[config.mk]
export PLATFORM = ihp-sg13g2
export DESIGN_NAME = bcla_modadd_pipe
export DESIGN_NICKNAME = d
export VERILOG_FILES = /design/src/rtl/bcla_modadd_pipe.sv
export SDC_FILE = /design/constraint.sdc
export NUM_CORES = 1
export LEC_CHECK = 0
export BUFFER_PORTS_ARGS = -buffer_cell sg13g2_buf_2
export CELL_PAD_IN_SITES_DETAIL_PLACEMENT = 0
export CELL_PAD_IN_SITES_GLOBAL_PLACEMENT = 1
export CORE_MARGIN = 18
export CORE_UTILIZATION = 40
export DETAILED_ROUTE_END_ITERATION = 16
export PLACE_DENSITY = 0.76
export SLEW_MARGIN = 20
export SYNTH_ARGS = -nofsm -noshare
export SYNTH_HDL_FRONTEND = slang
export SYNTH_SLANG_ARGS = --single-unit
[constraint.sdc]
create_clock -name clk -period 2.5 [get_ports clk]
set_input_delay 0.5 -clock clk [delete_from_list [all_inputs] [get_ports clk]]
set_output_delay 0.5 -clock clk [all_outputs]
set_load 0.005 [all_outputs]
[src/rtl/bcla_modadd_pipe.sv]
// ---------------------------------------------------------------------------
// bcla_modadd_pipe
//   Two-stage pipelined modular adder/subtractor built on block carry-lookahead
//   adders. Stage 1 registers the raw WIDTH+1 bit sum (or difference) plus the
//   modulus and an operand-range error flag. Stage 2 registers the
//   modulus-corrected result.
//
//   Optional feature macro: BCLA_MODSUB_EN
//     defined   : op selects add (0) or subtract (1)
//     undefined : op is ignored, every set is a modular add, and no subtract
//                 correction logic is built
//
// Parameters
//   WIDTH  operand/modulus width (4..64)
//   BLOCK  carry-lookahead block size; WIDTH must be a multiple of BLOCK
//
// Ports
//   clk        rising-edge clock
//   rst_n      asynchronous active-low reset
//   in_valid   operand set presented
//   in_ready   operand set accepted this cycle
//   a, b       operands
//   p          modulus
//   op         0 = add, 1 = subtract (BCLA_MODSUB_EN only)
//   out_valid  result held on out_sum/out_err
//   out_ready  consumer takes the result this cycle
//   out_sum    modular result
//   out_err    operand range error (a >= p, b >= p or p == 0)
// ---------------------------------------------------------------------------
module bcla_modadd_pipe #(
    parameter int WIDTH = 16,
    parameter int BLOCK = 4
) (
    input  logic             clk,
    input  logic             rst_n,
    input  logic             in_valid,
    output logic             in_ready,
    input  logic [WIDTH-1:0] a,
    input  logic [WIDTH-1:0] b,
    input  logic [WIDTH-1:0] p,
    input  logic             op,
    output logic             out_valid,
    input  logic             out_ready,
    output logic [WIDTH-1:0] out_sum,
    output logic             out_err
);

    localparam int NBLK = WIDTH / BLOCK;

    logic             sub_sel;
    logic [WIDTH:0]   s_next;
    logic             err_next;

    logic             v1;
    logic [WIDTH:0]   s1;
    logic [WIDTH-1:0] p1;
    logic             err1;
    logic             v2;
    logic [WIDTH-1:0] corr;

    logic             load1;
    logic             load2;

`ifdef BCLA_MODSUB_EN
    logic             sub1;
    assign sub_sel = op;
`else
    // op stays on the port but is forced to add; the constant folds away.
    assign sub_sel = op & 1'b0;
`endif

    // Handshake: a stage loads when empty or when its content leaves on
    // the same edge.
    assign load2    = v1 && (!v2 || out_ready);
    assign in_ready = !v1 || (!v2 || out_ready);
    assign load1    = in_valid && in_ready;

    assign out_valid = v2;

    assign err_next = (a >= p) || (b >= p) || (p == '0);

    // Block carry-lookahead adder. Within a block every carry is a flat
    // generate/propagate sum-of-products off the block carry-in; blocks chain
    // through their group generate/propagate. Subtraction is a + ~b + 1.
    always_comb begin : cla_adder
        logic [WIDTH-1:0] b_eff;
        logic [WIDTH-1:0] gen;
        logic [WIDTH-1:0] prp;
        logic [WIDTH-1:0] sum;
        logic             carry;
        logic             cj;
        logic             pr;
        logic             blk_g;
        logic             blk_p;

        b_eff = sub_sel ? ~b : b;
        gen   = a & b_eff;
        prp   = a ^ b_eff;
        sum   = '0;
        carry = sub_sel;
        cj    = 1'b0;
        pr    = 1'b1;
        blk_g = 1'b0;
        blk_p = 1'b1;

        for (int blk = 0; blk < NBLK; blk++) begin
            for (int j = 0; j < BLOCK; j++) begin
                cj = 1'b0;
                pr = 1'b1;
                for (int k = j - 1; k >= 0; k--) begin
                    cj = cj | (pr & gen[blk*BLOCK + k]);
                    pr = pr & prp[blk*BLOCK + k];
                end
                cj = cj | (pr & carry);
                sum[blk*BLOCK + j] = prp[blk*BLOCK + j] ^ cj;
            end
            blk_g = 1'b0;
            blk_p = 1'b1;
            for (int k = BLOCK - 1; k >= 0; k--) begin
                blk_g = blk_g | (blk_p & gen[blk*BLOCK + k]);
                blk_p = blk_p & prp[blk*BLOCK + k];
            end
            carry = blk_g | (blk_p & carry);
        end

        // For subtraction the top bit is the borrow (a < b), i.e. not-carry.
        s_next = {carry ^ sub_sel, sum};
    end

    // Stage 2 correction. Error sets pass through uncorrected.
    always_comb begin
        corr = s1[WIDTH-1:0];
        if (!err1) begin
`ifdef BCLA_MODSUB_EN
            if (sub1) begin
                if (s1[WIDTH]) begin
                    corr = s1[WIDTH-1:0] + p1;
                end
            end else if (s1 >= {1'b0, p1}) begin
                corr = s1[WIDTH-1:0] - p1;
            end
`else
            if (s1 >= {1'b0, p1}) begin
                corr = s1[WIDTH-1:0] - p1;
            end
`endif
        end
    end

    always_ff @(posedge clk or negedge rst_n) begin
        if (!rst_n) begin
            v1   <= 1'b0;
            s1   <= '0;
            p1   <= '0;
            err1 <= 1'b0;
`ifdef BCLA_MODSUB_EN
            sub1 <= 1'b0;
`endif
        end else begin
            if (load1) begin
                v1   <= 1'b1;
                s1   <= s_next;
                p1   <= p;
                err1 <= err_next;
`ifdef BCLA_MODSUB_EN
                sub1 <= sub_sel;
`endif
            end else if (load2) begin
                v1 <= 1'b0;
            end
        end
    end

    always_ff @(posedge clk or negedge rst_n) begin
        if (!rst_n) begin
            v2      <= 1'b0;
            out_sum <= '0;
            out_err <= 1'b0;
        end else begin
            if (load2) begin
                v2      <= 1'b1;
                out_sum <= corr;
                out_err <= err1;
            end else if (out_ready) begin
                v2 <= 1'b0;
            end
        end
    end

endmodule
==> results of run 1 <==
## worst register-to-register path: cells and delay by family (launching register included)
kind	cells	stage delay (ns)
AO/OA/AOI/OAI	7	0.90
XOR/XNOR	1	0.11
buffers and inverters	1	0.16
flip-flops	1	0.24
AND/OR/NAND/NOR	4	0.54
## power groups by stage
| stage | clock network (uW) | registers, uW | logic [uW] |
|---|---|---|---|
| 2_1_floorplan | 0 | 1520 | 612 |
| 3_3_place_gp | 0 | 1550 | 808 |
| 3_5_place_dp | 0 | 1560 | 828 |
| 4_1_cts | 316 | 1540 | 831 |
| 5_1_grt | 347 | 1570 | 933 |
| 6_report | 307 | 1540 | 819 |
## through the flow
| stage | power [uW] | util, % | instance area, um^2 | hold slack [ns] |
|---|---|---|---|---|
| after global routing | 2850 | 45.3 | 8110 | 0.301 |
| after detailed placement | 2380 | 44.5 | 7960 | 0.275 |
| after global placement | 2360 | 44.5 | 7960 | 0.271 |
| after floorplan | 2140 | - | 7400 | 0.270 |
| final | 2660 | 45.3 | 8110 | 0.284 |
| after CTS | 2690 | 45.3 | 8110 | 0.288 |
## registers in the layout, summed over array words and instances (netlist names)
name,cells
err1,1
out_err,1
out_sum,16
out_valid,1
p1,16
s1,17
v1,1
## path summary, 6_finish.rpt
kind | startpoint | end | slack (ns) | cells past startpoint
worst min-delay path | out_sum[9]$_DFFE_PN0P_ | out_sum[9]$_DFFE_PN0P_ | 0.28 | 2
max in group asynchronous | rst_n | s1[6]$_DFFE_PN0P_ | 1.42 | 4
worst min register to register | out_sum[9]$_DFFE_PN0P_ | out_sum[9]$_DFFE_PN0P_ | 0.28 | 2
min in group asynchronous | rst_n | p1[0]$_DFFE_PN0P_ | 0.48 | 1
worst max register to register | s1[2]$_DFFE_PN0P_ | out_sum[6]$_DFFE_PN0P_ | 0.42 | 13
worst max-delay path | b[4] | s1[15]$_DFFE_PN0P_ | 0.38 | 13
## kinds of logic after synthesis
logic type             count (synthesis)  share of synthesized area (%)
AND/OR/NAND/NOR                      221                           25.9
AO/OA/AOI/OAI                        145                           19.5
buffers and inverters                 65                           6.31
XOR/XNOR                              61                           12.0
flip-flops                            53                           35.1
multiplexers                           5                           1.23
## final cells by class
| class | instances | area, um^2 |
|---|---|---|
| fill | 1148 | 9800 |
| multi-input combinational | 432 | 4330 |
| sequential | 53 | 2600 |
| timing repair buffer | 97 | 833 |
| inverter | 37 | 201 |
| clock buffer | 9 | 131 |
| clock inverter | 3 | 16.3 |
## cell usage in the layout (no fill, tap or decap), types with 5 or more instances in the layout
cell type  netlist  routed
a21o_1          10      10
a21oi_1         34      34
a221oi_1         9       9
a22oi_1          9       9
and2_1          11      11
buf_1           22      26
buf_2            0      71
buf_4            4       9
dfrbpq_1        53      53
inv_1           37      40
mux2_1           5       5
nand2_1         83      83
nand2b_1        30      30
nand3_1         17      17
nand3b_1         5       5
nand4_1          6       6
nor2_1          25      25
nor2b_1         16      16
nor3_1           7       7
o21ai_1         79      79
xnor2_1         34      34
xor2_1          27      27
## layer usage
metal   GRT usage (%)  share of wire [%]  up-vias
Metal1              -                  -     2049
Metal2           15.7                 52     1594
Metal3           10.4                 46       63
Metal4              0                2.1        0
Metal5              0                  0        -
==> results_dict.tcl, run 1 <==
set metrics [dict create \
    worstSetupPathType "in -> reg" \
    hold_buffers 0 \
    ant_nets 0 \
    clkSlewWorstSetupHoldPaths_ns 0.05 \
    drt-metal2-wl_um 6890 \
    synth_sequential_area_ratio_pct 35.1 \
    num_vias 3706 \
    timing.final.max_slew_violations 0 \
    netlist_area_mm2 0.00740 \
    run_status "finished clean" \
    wl_metal3_um 6200 \
    synth_fp_nets 603 \
    taps 0 \
    vdd_ir_drop_max_v 0.00397 \
    power_leakage_uw 0.639 \
    timing.setup.tns_ns 0 \
    die-width_um 172 \
    mapped_cells 550 \
    synth.most_common_cell "nand2_1" \
    slowest_stage "or3_1" \
    synth_commonest_cells "nand2_1 (83), o21ai_1 (79), dfrbpq_1 (53), inv_1 (37)" \
    maxCapViolations 0 \
    cell_internal_pwr_uw 1970 \
    syn-mean-instance-area_um2 13.4 \
    cpLargestDelayFamily "simple AND/OR/NAND/NOR gates" \
    postRouteWirelength_um 13400 \
    insertedDiodeCount 0 \
    timing.final.crit_share_pct 85.0 \
    cp_data_arrival_time_ns 2.25 \
    hp-class "reg -> reg" \
    cpPeakStageDelay_ns 0.24 \
    timing.max_slew.rel_slack_pct 91.3 \
    grt_start_max_net_pins 9 \
    gr-usage-all-layers_pct 6.38 \
    core.rowCount 35 \
    final_cell_count_no_fill 631 \
    max_fanout_violation_count 0 \
    port_buffers 70 \
    globalplace.congestion 0.492 \
    path_cells "buf_2 -> xor2_1 -> nand4_1 -> and2_1 -> a22oi_1 -> or3_2 -> nand3_1 -> a221oi_1 -> nor4_1 -> or3_1 -> a21oi_2 -> nor3_1 -> or4_1" \
    setup_viol 0 \
    drive_gt1_share_pct 14.4 \
    net-switching-power_uw 694 \
    detailed_place_hpwl_um 11200 \
    post_drt_wl_per_cell_um 21.2 \
    final_net_count 683 \
    synth.distinct_cells 36 \
    power.share.sequential_pct 57.7 \
    synth.area.top_cells "dfrbpq_1 (35%), o21ai_1 (9.7%), nand2_1 (8.1%), xnor2_1 (6.7%), xor2_1 (5.3%)" \
    clock_skews_ns 0.00386 \
    cts-htree-levels 3 \
    insertion_delay_ns 0.24 \
    cts_max_path_buffers 2 \
    dp_cells 619 \
    vias_per_cell 5.87 \
    place_ws_ns 0.161 \
    timing.critical_path.buf_inv 1 \
    clock_tree_from_tritoncts "done" \
    firstDrtPassIters 4 \
    grt_first_pass_wirelength_um 22100 \
    synthesis.yosys.warnings 1 \
    fmaxAchievable_ghz 0.471 \
    grt_antenna_before_repair 0 \
    cp-end-kind "register" \
    comb_power_share_pct 30.8 \
    post_cts.resized_instances 0 \
    period_needed_ns 2.12 \
    floorplan.die.height_um 172 \
    startpoint_type "input pin" \
    first_iter_violations 206 \
    post_cts.repair.setup_buffers 0 \
    layout_area_growth_over_synthesis_pct 9.67 \
    grt_setup_unrepaired "no" \
    pwr-share-clk_pct 11.5 \
    fp.coreArea_mm2 0.0179 \
    highest_net_fanout_along_the_worst_path 5 \
    pwr_density_cell_mw_per_mm2 328 \
    worst-slew-pin-transition_ns 0.217 \
    synthDominantCellAreaShare_pct 35.1 \
    metal4_wirelength_um 278 \
    num_io_pins 72 \
    cts_root_buf "buf_4" \
    cts_sinks 53 \
    timing.final.hold_violations 0 \
    synth-seq-cells 53 \
    grt_pass1_vias 3814 \
    worstPathRequired_ns 2.62 \
    die_area_mm2 0.0296 \
    ys_dominant_reg_cell "dfrbpq_1" \
    grt_remaining_overflow 0 \
    start_util_pct 41.3 \
    post-synth-top-area-cell "dfrbpq_1" \
    post-route-drc-count 0 \
    switching_share_pct 26.1 \
    final.setup.worst_slack_ns 0.375 \
    cts_inserted_buffers 9 \
]
Power figures use the tool's default switching activity.
==> run 2, diff against run 1 <==
Settings changed: PLACE_DENSITY 0.76 to 0.79.
Clock period 2.5 ns to 1.92 ns, I/O delays scaled along.
==> results_dict.tcl, run 2 (synthesis gave the netlist of run 1 again) <==
set metrics [dict create \
    run_status "complete, but fails checks" \
    violations "negative setup slack" \
    final_cell_count_no_fill 713 \
    fmaxAchievable_ghz 0.492 \
    worst-r2r-setup-slack_ns -0.11 \
    postRouteWirelength_um 14600 \
    final_core_util_pct 49.2 \
    dp_cells 675 \
    grt_remaining_overflow 0 \
    vdd_ir_drop_max_v 0.0105 \
    grt_setup_unrepaired "yes" \
    worstReg2RegEnd "out_sum[1]$_DFFE_PN0P_" \
    final.setup.worst_slack_ns -0.111 \
    layout_commonest_cell "buf_1" \
    hp-class "reg -> reg" \
    reg_with_most_ffs "s1" \
    gr-usage-all-layers_pct 6.62 \
    cp_data_arrival_time_ns 2.15 \
    final_cell_mix "buf_1 (104), nand2_1 (80), o21ai_1 (79), buf_2 (72), dfrbpq_1 (47)" \
    grt_antenna_before_repair 0 \
    largest_register_ffs 17 \
    layout_area_growth_over_synthesis_pct 19.2 \
    first_iter_violations 184 \
    post-route-drc-count 0 \
    insertedDiodeCount 0 \
    worst-slew-pin-transition_ns 0.279 \
    ant_nets 0 \
    net-switching-power_uw 970 \
    postPlaceCellArea_mm2 0.00839 \
    power.share.sequential_pct 55.1 \
    maxCapViolations 0 \
    num_vias 4146 \
    stdcell_area_mm2 0.00882 \
    timing.max_slew.rel_slack_pct 88.9 \
    taps 0 \
    floorplan.die.height_um 172 \
    clock_skews_ns 0.00557 \
    max_fanout_violation_count 0 \
    startpoint_type "register" \
    grt_pass1_vias 3994 \
    switching_share_pct 26.7 \
    cts-htree-levels 3 \
    cts_inserted_buffers 9 \
    die_area_mm2 0.0296 \
    pwr-share-clk_pct 11.1 \
    pwr_density_cell_mw_per_mm2 412 \
    cell_internal_pwr_uw 2660 \
    clkSlewWorstSetupHoldPaths_ns 0.05 \
    setup_viol 1 \
    globalplace.congestion 0.497 \
    path_cells "nand2b_2 -> buf_1 -> buf_1 -> buf_1 -> buf_1 -> buf_1 -> buf_1 -> buf_1 -> buf_1 -> buf_1 -> buf_1 -> buf_1 -> buf_1 -> buf_1 -> buf_1 -> buf_1 -> buf_1 -> buf_1 -> buf_1 -> xnor2_1 -> nand2_1 -> xor2_1 -> o21ai_1" \
    detailed_place_hpwl_um 11800 \
    layout_top_registers "s1: 17 flops, out_sum: 16 flops, p1: 16 flops" \
    grt_first_pass_wirelength_um 23000 \
    critical_path.reg2reg.startpoint "s1[0]$_DFFE_PN0P_" \
    cp-end-kind "register" \
    clock_tree_from_tritoncts "done" \
    num_io_pins 72 \
    timing.setup.tns_ns -0.111 \
    worstSetupPathType "reg -> reg" \
    highest_net_fanout_along_the_worst_path 4 \
    port_buffers 70 \
    start_util_pct 41.3 \
    firstDrtPassIters 5 \
    fp.coreArea_mm2 0.0179 \
    core.rowCount 35 \
    cts_sinks 53 \
    critPathMostFrequentCell "buf_1" \
    cts_max_path_buffers 2 \
    slowest_stage "dfrbpq_1" \
    reg2reg_depth 23 \
    crit_path_end "out_sum[1]$_DFFE_PN0P_" \
    drive_gt1_share_pct 15.3 \
    post_drt_wl_per_cell_um 20.5 \
    cts_root_buf "buf_4" \
    final_net_count 765 \
    die-width_um 172 \
    worstPathRequired_ns 2.04 \
    vias_per_cell 5.81 \
    insertion_delay_ns 0.24 \
    power_leakage_uw 0.607 \
    timing.final.max_slew_violations 0 \
    critical_path.startpoint "s1[0]$_DFFE_PN0P_" \
    timing.final.crit_share_pct 106 \
    grt_start_max_net_pins 9 \
    period_needed_ns 2.03 \
    timing.final.hold_violations 0 \
    cpPeakStageDelay_ns 0.18 \
    comb_power_share_pct 33.8 \
]
[run 2: area by class of cell]
class	instances	area (um^2)
clock buffers	9	131
multi-input cells	432	4360
repair buffers	179	1500
flip-flops and latches	53	2610
inverters	37	203
clock inverters	3	16.3
fillers	1112	9090
[run 2: how the worst min path moves through the flow]
stage,cells after the start,start,to,slack (ns)
final,2,out_sum[3]$_DFFE_PN0P_,out_sum[3]$_DFFE_PN0P_,0.28
after global routing,3,p[3],p1[3]$_DFFE_PN0P_,0.29
after CTS,2,out_sum[3]$_DFFE_PN0P_,out_sum[3]$_DFFE_PN0P_,0.29
after detailed placement,2,out_sum[3]$_DFFE_PN0P_,out_sum[3]$_DFFE_PN0P_,0.27
after global placement,2,out_sum[0]$_DFFE_PN0P_,out_sum[0]$_DFFE_PN0P_,0.27
after floorplan,2,out_sum[7]$_DFFE_PN0P_,out_sum[7]$_DFFE_PN0P_,0.27
[run 2: worst max-delay path, delay by kind of cell, from the launching register on]
family | cells | cell delay [ns]
AND/OR/NAND/NOR | 2 | 0.17
buffers and inverters | 18 | 1.30
AO/OA/AOI/OAI | 1 | 0.08
flip-flops | 1 | 0.18
XOR/XNOR | 2 | 0.20
[run 2: layer usage]
metal | vias to the layer above | global-route usage, % | wire length (um)
Metal2 | 1821 | 16.2 | 7650
Metal5 | - | 0 | 0
Metal3 | 106 | 10.8 | 6480
Metal4 | 0 | 0 | 520
Metal1 | 2219 | - | -
[run 2: power by group through the flow]
stage	sequential, uW	clock [uW]	combinational (uW)
2_1_floorplan	1980	0	797
3_3_place_gp	2010	0	1120
3_5_place_dp	2020	0	1160
4_1_cts	2000	420	1160
5_1_grt	2040	467	1380
6_report	2000	404	1230
[run 2: what timing repair did]
item	CTS	global route
pin swaps	0	18
resized for setup	1	16
setup buffers	0	27
hold buffers	0	0
gates cloned	0	0
endpoints found under the setup margin	2	19
[run 2: metrics by stage]
step                      setup WS (ns)  total power [uW]  hold slack (ns)
after floorplan                  0.0154              2780            0.270
after global placement           -0.174              3130            0.271
after detailed placement         -0.264              3180            0.275
after CTS                       0.00883              3580            0.288
after global routing             -0.247              3880            0.294
final                            -0.111              3630            0.282
==> run 3, diff against run 2 <==
Settings changed: MAX_ROUTING_LAYER set to Metal4.
==> results_dict.tcl, run 3 (synthesis gave the netlist of run 1 again) <==
set metrics [dict create \
    globalplace.congestion 0.616 \
    final.setup.worst_slack_ns -0.0471 \
    vias_per_cell 5.81 \
    layout_top_registers "s1: 17 flops, out_sum: 16 flops, p1: 16 flops" \
    cp-end-kind "register" \
    final_cell_mix "buf_1 (103), nand2_1 (81), o21ai_1 (79), buf_2 (72), dfrbpq_1 (47)" \
    grt_remaining_overflow 0 \
    grt_start_max_net_pins 9 \
    port_buffers 70 \
    gr-usage-all-layers_pct 9.15 \
    cts-htree-levels 3 \
    clock_skews_ns 0.00465 \
    comb_power_share_pct 33.6 \
    floorplan.die.height_um 172 \
    start_util_pct 41.3 \
    insertion_delay_ns 0.24 \
    timing.final.max_slew_violations 0 \
    highest_net_fanout_along_the_worst_path 4 \
    final_cell_count_no_fill 712 \
    largest_register_ffs 17 \
    cts_inserted_buffers 9 \
    net-switching-power_uw 972 \
    detailed_place_hpwl_um 11800 \
    grt_setup_unrepaired "yes" \
    cell_internal_pwr_uw 2660 \
    clock_tree_from_tritoncts "done" \
    hold_buffers 0 \
    drive_gt1_share_pct 15.2 \
    grt_pass1_vias 4017 \
    timing.final.hold_violations 0 \
    startpoint_type "register" \
    pwr-share-clk_pct 11.2 \
    clkSlewWorstSetupHoldPaths_ns 0.05 \
    die-width_um 172 \
    worstSetupPathType "reg -> reg" \
    vdd_ir_drop_max_v 0.0105 \
    cts_max_path_buffers 2 \
    worst-slew-pin-transition_ns 0.278 \
    groute.layer.metal2.usage_pct 16.2 \
    power_leakage_uw 0.608 \
    maxCapViolations 0 \
    worst-r2r-setup-slack_ns -0.05 \
    timing.setup.tns_ns -0.0471 \
    post-route-drc-count 0 \
    grt_antenna_before_repair 0 \
    dp_cells 675 \
    postRouteWirelength_um 14600 \
    num_io_pins 72 \
    run_status "complete, but fails checks" \
    power.share.sequential_pct 55.1 \
    grt_first_pass_wirelength_um 23000 \
    taps 0 \
    reg_with_most_ffs "s1" \
    setup_viol 1 \
    switching_share_pct 26.8 \
    worstPathRequired_ns 2.04 \
    max_fanout_violation_count 0 \
    pwr_density_cell_mw_per_mm2 412 \
    fp.coreArea_mm2 0.0179 \
    hp-class "reg -> reg" \
    cts_root_buf "buf_4" \
    period_needed_ns 1.97 \
    insertedDiodeCount 0 \
    cts_sinks 53 \
    layout_area_growth_over_synthesis_pct 19.1 \
    violations "negative setup slack" \
    metal4_usage_pct 0 \
    first_iter_violations 210 \
    fmaxAchievable_ghz 0.508 \
    timing.max_slew.rel_slack_pct 88.9 \
    die_area_mm2 0.0296 \
    ant_nets 0 \
    cp_data_arrival_time_ns 2.09 \
    globalRoutemetal3Util_pct 10.7 \
    post_drt_wl_per_cell_um 20.6 \
    timing.final.crit_share_pct 102 \
    final_net_count 764 \
    layout_commonest_cell "buf_1" \
    core.rowCount 35 \
    num_vias 4136 \
    globalRoute.busiestLayer "Metal2" \
    firstDrtPassIters 4 \
]
==> run 3: path summary, 6_finish.rpt <==
kind / from / endpoint / cells past startpoint
worst max-delay path: s1[0]$_DFFE_PN0P_ / out_sum[1]$_DFFE_PN0P_ / 22
worst min-delay path: out_sum[3]$_DFFE_PN0P_ / out_sum[3]$_DFFE_PN0P_ / 2
worst max register to register: s1[0]$_DFFE_PN0P_ / out_sum[1]$_DFFE_PN0P_ / 22
worst min register to register: out_sum[3]$_DFFE_PN0P_ / out_sum[3]$_DFFE_PN0P_ / 2
max in group asynchronous: rst_n / out_sum[14]$_DFFE_PN0P_ / 3
min in group asynchronous: rst_n / p1[2]$_DFFE_PN0P_ / 1
==> run 3: what timing repair did <==
item,4_1_cts,5_1_grt
setup endpoints to repair,2,19
resized for setup,1,15
setup buffers,0,26
pin swaps,0,18
==> run 3: stage by stage <==
stage / setup slack, ns / total power, uW / utilization [%] / hold WS, ns / instance area, um^2
6_report: -0.0471 / 3630 / 49.2 / 0.282 / 8810
5_1_grt: -0.187 / 3870 / 49.2 / 0.297 / 8810
4_1_cts: 0.00883 / 3580 / 47.7 / 0.288 / 8540
3_5_place_dp: -0.264 / 3180 / 46.9 / 0.275 / 8390
3_3_place_gp: -0.174 / 3130 / 46.9 / 0.271 / 8390
2_1_floorplan: 0.0154 / 2780 / - / 0.270 / 7400
==> run 3: area by class of cell <==
cell class              instances  area [um^2]
fillers                      1111         9100
multi-input cells             432         4360
flip-flops and latches         53         2610
repair buffers                178         1490
inverters                      37          203
clock buffers                   9          131
clock inverters                 3         16.3
==> run 3: worst max-delay path: stages (launching register included) <==
cell,delay (ns)
dfrbpq_1,0.18
nand2b_2,0.10
buf_1,0.07
buf_1,0.06
buf_1,0.09
buf_1,0.08
buf_1,0.08
buf_1,0.07
buf_1,0.06
buf_1,0.06
buf_1,0.08
buf_1,0.07
buf_1,0.08
buf_1,0.08
buf_1,0.07
buf_1,0.07
buf_1,0.07
buf_1,0.06
buf_1,0.07
xnor2_1,0.09
nand2_1,0.07
xor2_1,0.11
o21ai_1,0.08
==> run 3: per-layer routing <==
metal   vias up  wire length [um]  part of all wire [%]
Metal5        -                 0                     0
Metal4        0               273                   1.9
Metal3       83              6530                    45
Metal2     1839              7830                    54
Metal1     2214                 -                     -
==> run 3: power by group through the flow <==
stage                     Combinational (uW)  Sequential, uW  Clock, uW
after floorplan                          797            1980          0
final                                   1220            2000        407
after global routing                    1370            2040        465
after detailed placement                1160            2020          0
after CTS                               1160            2000        420
after global placement                  1120            2010          0
